==> src/rtl/apb_cmd_master.sv <==
// Command-queued APB master: host commands are buffered in a small FIFO and
// issued as IDLE->SETUP->ACCESS transfers, with one response per command.
module apb_cmd_master #(
  parameter int ADDR_W  = 4,
  parameter int DATA_W  = 8,
  parameter int DEPTH   = 4,
  parameter int TIMEOUT = 15
) (
  input  logic                     PCLK,
  input  logic                     PRESETn,
  input  logic                     cmd_valid,
  output logic                     cmd_ready,
  input  logic                     cmd_write,
  input  logic [ADDR_W-1:0]        cmd_addr,
  input  logic [DATA_W-1:0]        cmd_wdata,
  output logic [$clog2(DEPTH):0]   fifo_level,
  output logic                     PSEL,
  output logic                     PENABLE,
  output logic [ADDR_W-1:0]        PADDR,
  output logic                     PWRITE,
  output logic [DATA_W-1:0]        PWDATA,
  input  logic [DATA_W-1:0]        PRDATA,
  input  logic                     PREADY,
  output logic                     rsp_valid,
  output logic                     rsp_write,
  output logic [DATA_W-1:0]        rsp_rdata,
  output logic                     rsp_err
);

  localparam int AW = $clog2(DEPTH);
  localparam int CW = ADDR_W + DATA_W + 1;
  localparam logic [AW:0] FULL_LVL = (AW+1)'(DEPTH);
  localparam logic [7:0]  TO_LIM   = 8'(TIMEOUT);

  typedef enum logic [1:0] {IDLE, SETUP, ACCESS} state_t;

  state_t         state;
  logic [CW-1:0]  mem [DEPTH];
  logic [AW-1:0]  wr_ptr;
  logic [AW-1:0]  rd_ptr;
  logic [AW:0]    count;
  logic           pending;
  logic [7:0]     wait_cnt;

  logic           push;
  logic           pop;
  logic           fifo_has;
  logic           done;
  logic           timeout;
  logic [CW-1:0]  in_cmd;
  logic [CW-1:0]  head;

  always_comb begin
    in_cmd    = {cmd_write, cmd_addr, cmd_wdata};
    cmd_ready = (count != FULL_LVL);
    push      = cmd_valid && cmd_ready;
    // An empty FIFO popped on the same edge as a push hands the incoming command straight through
    head      = (count == '0) ? in_cmd : mem[rd_ptr];
    timeout   = !PREADY && ((wait_cnt + 8'd1) == TO_LIM);
    done      = (state == ACCESS) && (PREADY || timeout);
    fifo_has  = (count != '0) || push;
    pop       = ((state == IDLE) && pending) || (done && fifo_has);
  end

  assign fifo_level = count;

  always_ff @(posedge PCLK) begin
    if (push) mem[wr_ptr] <= in_cmd;
  end

  // pending lags count by one cycle, giving IDLE its one-cycle look before SETUP
  always_ff @(posedge PCLK or negedge PRESETn) begin
    if (!PRESETn) begin
      wr_ptr  <= '0;
      rd_ptr  <= '0;
      count   <= '0;
      pending <= 1'b0;
    end else begin
      pending <= (count != '0);
      if (push) wr_ptr <= wr_ptr + 1'b1;
      if (pop)  rd_ptr <= rd_ptr + 1'b1;
      case ({push, pop})
        2'b10:   count <= count + 1'b1;
        2'b01:   count <= count - 1'b1;
        default: count <= count;
      endcase
    end
  end

  always_ff @(posedge PCLK or negedge PRESETn) begin
    if (!PRESETn) begin
      state     <= IDLE;
      PSEL      <= 1'b0;
      PENABLE   <= 1'b0;
      PADDR     <= '0;
      PWRITE    <= 1'b0;
      PWDATA    <= '0;
      wait_cnt  <= '0;
      rsp_valid <= 1'b0;
      rsp_write <= 1'b0;
      rsp_rdata <= '0;
      rsp_err   <= 1'b0;
    end else begin
      rsp_valid <= 1'b0;
      case (state)
        IDLE: begin
          PSEL    <= 1'b0;
          PENABLE <= 1'b0;
        end
        SETUP: begin
          state   <= ACCESS;
          PENABLE <= 1'b1;
        end
        ACCESS: begin
          if (done) begin
            rsp_valid <= 1'b1;
            rsp_write <= PWRITE;
            rsp_err   <= timeout;
            rsp_rdata <= (PWRITE || timeout) ? '0 : PRDATA;
            if (!fifo_has) begin
              state   <= IDLE;
              PSEL    <= 1'b0;
              PENABLE <= 1'b0;
            end
          end else begin
            wait_cnt <= wait_cnt + 8'd1;
          end
        end
        default: state <= IDLE;
      endcase
      // Loading the next command overrides the per-state updates above
      if (pop) begin
        state                   <= SETUP;
        PSEL                    <= 1'b1;
        PENABLE                 <= 1'b0;
        {PWRITE, PADDR, PWDATA} <= head;
        wait_cnt                <= '0;
      end
    end
  end

endmodule

==> config.mk <==
export PLATFORM = ihp-sg13g2
export DESIGN_NAME = apb_cmd_master
export DESIGN_NICKNAME = d
export VERILOG_FILES = /design/src/rtl/apb_cmd_master.sv
export SDC_FILE = /design/constraint.sdc
export NUM_CORES = 1
export LEC_CHECK = 0
export ABC_CLOCK_PERIOD_IN_PS = 3000
export BUFFER_PORTS_ARGS = -buffer_cell sg13g2_buf_2
export CORE_UTILIZATION = 45
export DETAILED_ROUTE_END_ITERATION = 6
export PLACE_DENSITY = 0.66
export SLEW_MARGIN = 15
export SYNTH_ARGS = -nofsm -noshare
export SYNTH_HDL_FRONTEND = slang
export SYNTH_SLANG_ARGS = --single-unit
==> constraint.sdc <==
create_clock -name PCLK -period 3 [get_ports PCLK]
set_input_delay 0.6 -clock PCLK [delete_from_list [all_inputs] [get_ports PCLK]]
set_output_delay 0.6 -clock PCLK [all_outputs]
set_load 0.01 [all_outputs]
# After elaboration in Yosys (flattened, before gate mapping)
# Memories as Yosys holds them, arrays and structs flattened.
# Index checks and enable logic that the tools add are counted.
# op_classes
n_reduce_logical	22
muxes	20
add_sub_neg	5
n_eq_ne	10
# op_table
operator	count
8-bit 2-to-1 mux	4
13-bit 2-to-1 mux	1
3-bit != test, second input constant	3
3-bit AND reduction	3
8-bit by 1-bit adder with 8-bit output, second input constant	1
8-bit by 4-bit == test with 1-bit output, second input constant	1
1-bit 2-to-1 mux	8
2-bit 2-to-1 mux	3
2-bit one-hot mux with 3 select lines	1
3-bit one-hot mux with 2 select lines	1
3-bit nonzero test	2
1-bit logical AND	5
2-bit by 1-bit adder with 2-bit output, second input constant	2
2-bit by 1-bit == test with 1-bit output, second input constant	2
2-bit == test, second input constant	2
1-bit logical OR	4
2-bit != test, second input constant	2
2-bit AND reduction	2
2-bit nonzero test	2
4-bit nonzero test	1
3-bit by 1-bit adder with 3-bit output, second input constant	1
3-bit logical NOT	1
1-bit one-hot mux with 3 select lines	1
3-bit by 1-bit subtractor with 3-bit output, second input constant	1
other kinds (3)	3
# word_totals
ff_bits	44
input_bits	25
word_cells	73
mem_count	1
ramBits	52
out_inout_bits	30
# memory_table
memory	depth	width	read_ports	rd_ports_with_merged_regs	wr	line_no	rtl
mem	4	13	1	0	1	38	logic [CW-1:0] mem [DEPTH];

# Logic depth before layout (Yosys ltp)
# logic_depth
word_depth	9
ltp_mapped	8
mapped_depth_nobuf	7

# Least setup slack after synthesis
# Ideal clock, no wire load.
# synth_timing
path_type	input to register
startpoint	input PREADY
endpoint	register rd_ptr[1]
stages	6
arrival_ns	1.211
setup_ns	0.128
t_required_ns	2.872
n_path_buf	1
path_slack_ns	1.661
path_cell_list	nor2b_1 > a221oi_1 > nand2_2 > buf_2 > nor2_2 > xor2_1
# synth_via
elab_chain_len	6
# synth_lines
element	line_no	rtl
from (decl)	23	input logic PREADY,
1-bit logical NOT	59	timeout = !PREADY && ((wait_cnt + 8'd1) == TO_LIM);
1-bit logical AND	59	
1-bit logical OR *	60	done = (state == ACCESS) && (PREADY || timeout);
1-bit logical AND *	60	
1-bit logical AND *	62	pop = ((state == IDLE) && pending) || (done && fifo_has);
1-bit logical OR *	62	
to (signal assigned)	81	if (pop) rd_ptr <= rd_ptr + 1'b1;
to (decl)	40	logic [AW-1:0] rd_ptr;
# Every way passes the cells marked *; elsewhere a longest branch is shown, timed or not.
# A chain may end at the register's enable or synchronous reset.

# Worst setup path after layout
# layout_timing
startpoint	register count[0] (netlist: fifo_level[0])
endpoint	memory mem[3][11] (netlist bit)
# layout_via
elab_chain_len	4
# layout_lines
element	line_no	rtl
from (decl)	41	logic [AW:0] count;
from (signal assigned)	83	2'b10: count <= count + 1'b1;
from (signal assigned)	84	2'b01: count <= count - 1'b1;
from (signal assigned)	85	default: count <= count;
3-bit != test	55	cmd_ready = (count != FULL_LVL);
1-bit logical AND	56	push = cmd_valid && cmd_ready;
1-bit 2-to-1 mux	68	if (push) mem[wr_ptr] <= in_cmd;
1-bit 2-to-1 mux (implied by the code)	68	
to (decl)	38	
# Every way passes these cells.

==> metrics.md <==
| Metric | Value |
|---|---|
| Synth Register Bits | between 90 and 100 |
| Gates resized, CTS repair | 0 |
| Top cells by count, synth | dfrbpq_1 (96), mux2_1 (53), o21ai_1 (27), a21oi_1 (24), nand2_1 (19) |
| Pin count of the biggest net entering global routing | 17 |
| CTS Buf Count | 17 |
| Reg2Reg Depth | 5 |
| Startpoint types | flop |
| Worst Max-Slew Pin Slew | 431 ps |
| CTS Hold Bufs | 0 |
| Synth area leaders | dfrbpq_1 (59%), mux2_1 (12%), mux4_1 (6.2%) |
| WL final | 12.9 mm |
| Die width | 168 um |
| Area delta synth->final | 15.1% |
| Crit path arrival time | 1910 ps |
| Clk_skew | roughly 4.6 ps |
| ANT nets after route | 0 |
| Well Taps | 0 |
| Post-Syn Area per Cell | 22.6 sq um |
| Antenna diodes | 0 |
| TritonCTS clock tree | done |
| Critical Path RT | about 3200 ps |
| Die area | between 0.02 and 0.03 sq mm |
| Via count | 2841 |
| Layout cell share with drive strength beyond 1 | between 10% and 20% |
| Grt ovf | 0 |
| Min-Delay Endpoint | PWDATA[3]$_DFFE_PN0P_ |
| DRT Pass-1 Iters | 4 |
| Hold Fails Final Rpt | 0 |
| Port Buffers | 54 |
| WL Metal2 | roughly 6.6 mm |
| H-tree levels | 4 |
| Dpl cells | 461 |
| Root buffer cell | buf_4 |
| Final worst-path cycle share | around 56% |
| WHS Path Cells | 2 |
| Average wire per standard cell | between 20 and 30 um |
| R2R setup slack | 1310 ps |
| Placeable Area | 0.0170 sq mm |
| CTS clock-pin slew for the worst setup and hold paths | 30 ps |
| Mapped cell area | between 0.007 and 0.008 sq mm |
| Synth Flop Type | dfrbpq_1 |
| Metal3 WL | ~6.2 mm |
| Fin. max-slew vios | 0 |
| Number of standard cells in the final layout excluding fillers | about 480 |
| Initial DRC Count | 70 |
| RSZ-0062 raised after global routing | false |
| Critical path capture point type | flop |
| Post-DR vias/cell | between 5 and 6 |
| Post-CTS setup buffers | 0 |
| Min-Delay Path Class | flop to flop |
| Clock latency at the later pin of the worst-skew pair | around 340 ps |
| Worst r2r src | fifo_level[0]$_DFFE_PN0P_ |
| Reg2Reg Capture Point | mem[3][11]$_DFFE_PP_ |
| First-pass GRT wire length | between 20 and 25 mm |
| Most frequent cell after synthesis | dfrbpq_1 |
| Starting Density | a little under half |
| Worst hold start | PWDATA[3]$_DFFE_PN0P_ |
| Status | finished, violations left |
| Gr usage total | about 6.5% |
| Critical path class | flop to flop |
| Leakage Power | ~550 nW |
| P per Cell Area | ~530 mW/mm^2 |
| Tmin final | 1690 ps |
| Top-level I/O count | 55 |
| Clock buffer depth | 2 |
| Vias in the first global route | approximately 3100 |
| Total power of the final layout | between 4 and 5 mW |
| Reported max-cap violation count | 0 |
| Fin area | 0.00916 sq mm |
| Failing checks | fanout limit |
| Max Clock Freq | around 590 MHz |
| Setup TNS | 0 ps |
| Leading area contributor after synthesis | dfrbpq_1 |
| Maximum VDD drop | roughly 4400 uV |
| Residual DRC | 0 |
| Post-synth top area share | 59.1% |
| CTS sink count | 96 |
| CP max FO | 8 |
| WL Metal4 | 107 um |
| Gpl congestion | approximately 0.47 |
| Worst slew margin | a little over 80% |
| Mapped Cells | roughly 350 |
| Seq/Total Area, Yosys | about 60% |
| Nets | 505 |
| Initial antenna violation count | 0 |
| Distinct cells, synth | 35 |
| Row count | 34 |
| Warnings from Yosys | 1 |
| Die H | 168 um |
| Post-DP HPWL | slightly below 10 mm |
| Pins over their fanout limit | 1 |
| Post-DP Area | around 0.0088 sq mm |
| Final setup fails | 0 |
-- cell families (layout without fill, tap and decap cells) --
logic type | after synthesis | after routing | share of synthesized area, %
compound gates | 62 | 62 | 7.43
xor+xnor | 9 | 9 | 1.64
buf+inv | 36 | 111 | 3.85
flops | 96 | 96 | 59.1
mux | 66 | 66 | 18.3
other cells | 1 | 52 | 0.0912
simple gates | 82 | 82 | 9.56
-- critical path, cell delays in order (launching register included) --
cell and delay, ps:
dfrbpq_1 280, nand3b_1 190, and2_1 190, nand3_1 400, buf_1 330, mux2_1 190
-- layout by cell type, fill, tap and decap left out, types with 3 or more instances in the layout --
master and n:
buf_8 16, nor2b_2 3, nand3_1 6, nor2_1 14, a21oi_1 24, and2_1 4
buf_1 22, xnor2_1 6, nor2b_1 15, nand2_1 19, inv_1 17, tiehi 52
xor2_1 3, and4_1 3, o21ai_1 27, mux2_1 53, buf_2 54, dfrbpq_1 96
mux4_1 13, a22oi_1 8
-- where the power goes --
part / switching, mW / total [mW] / internal, mW
Sequential: 0.253 / 2.80 / 2.55
Combinational: 0.584 / 1.38 / 0.797
Clock: 0.300 / 0.702 / 0.402
Total: 1.14 / 4.89 / 3.75
-- per-stage QoR --
stage          utilization (%)  worst slack (ps)  hold slack [ps]
6_report                  53.8              1310              282
3_3_place_gp              51.5              1090              272
4_1_cts                   53.8              1290              287
2_1_floorplan                -              1660              283
5_1_grt                   53.8              1160              301
3_5_place_dp              51.5              1090              277
-- how the worst max path moves through the flow --
stage / start / endpoint / slack [ps] / depth (start not counted)
global route: fifo_level[0]$_DFFE_PN0P_ / PWDATA[6]$_DFFE_PN0P_ / 1160 / 8
finish: fifo_level[0]$_DFFE_PN0P_ / mem[3][11]$_DFFE_PP_ / 1310 / 5
floorplan: PREADY / rd_ptr[1]$_DFFE_PN0P_ / 1660 / 6
detailed placement: cmd_valid / mem[3][7]$_DFFE_PP_ / 1090 / 5
global placement: cmd_valid / mem[2][7]$_DFFE_PP_ / 1090 / 5
CTS: fifo_level[0]$_DFFE_PN0P_ / PWDATA[5]$_DFFE_PN0P_ / 1290 / 8
-- final cells by class --
| cell class | instances | area [sq um] |
|---|---|---|
| fillers | 901 | 7870 |
| tie cells | 52 | 377 |
| flip-flops and latches | 96 | 4700 |
| clock buffers | 17 | 392 |
| inverters | 18 | 99.8 |
| multi-input cells | 219 | 2940 |
| repair buffers | 76 | 650 |
-- sequential cells by signal, indices dropped and copies added, names as in the netlist, 2 cells and up --
name,flops
PADDR,4
fifo_level,3
wait_cnt,8
state,2
wr_ptr,2
rsp_rdata,8
rd_ptr,2
mem,52
PWDATA,8
-- layer usage --
layer   part of all wire (%)  track usage, %
Metal2                    51            15.4
Metal3                    48            11.0
Metal4                  0.83               0
Metal5                     0               0
No activity file was read; power rests on OpenSTA's default activity.
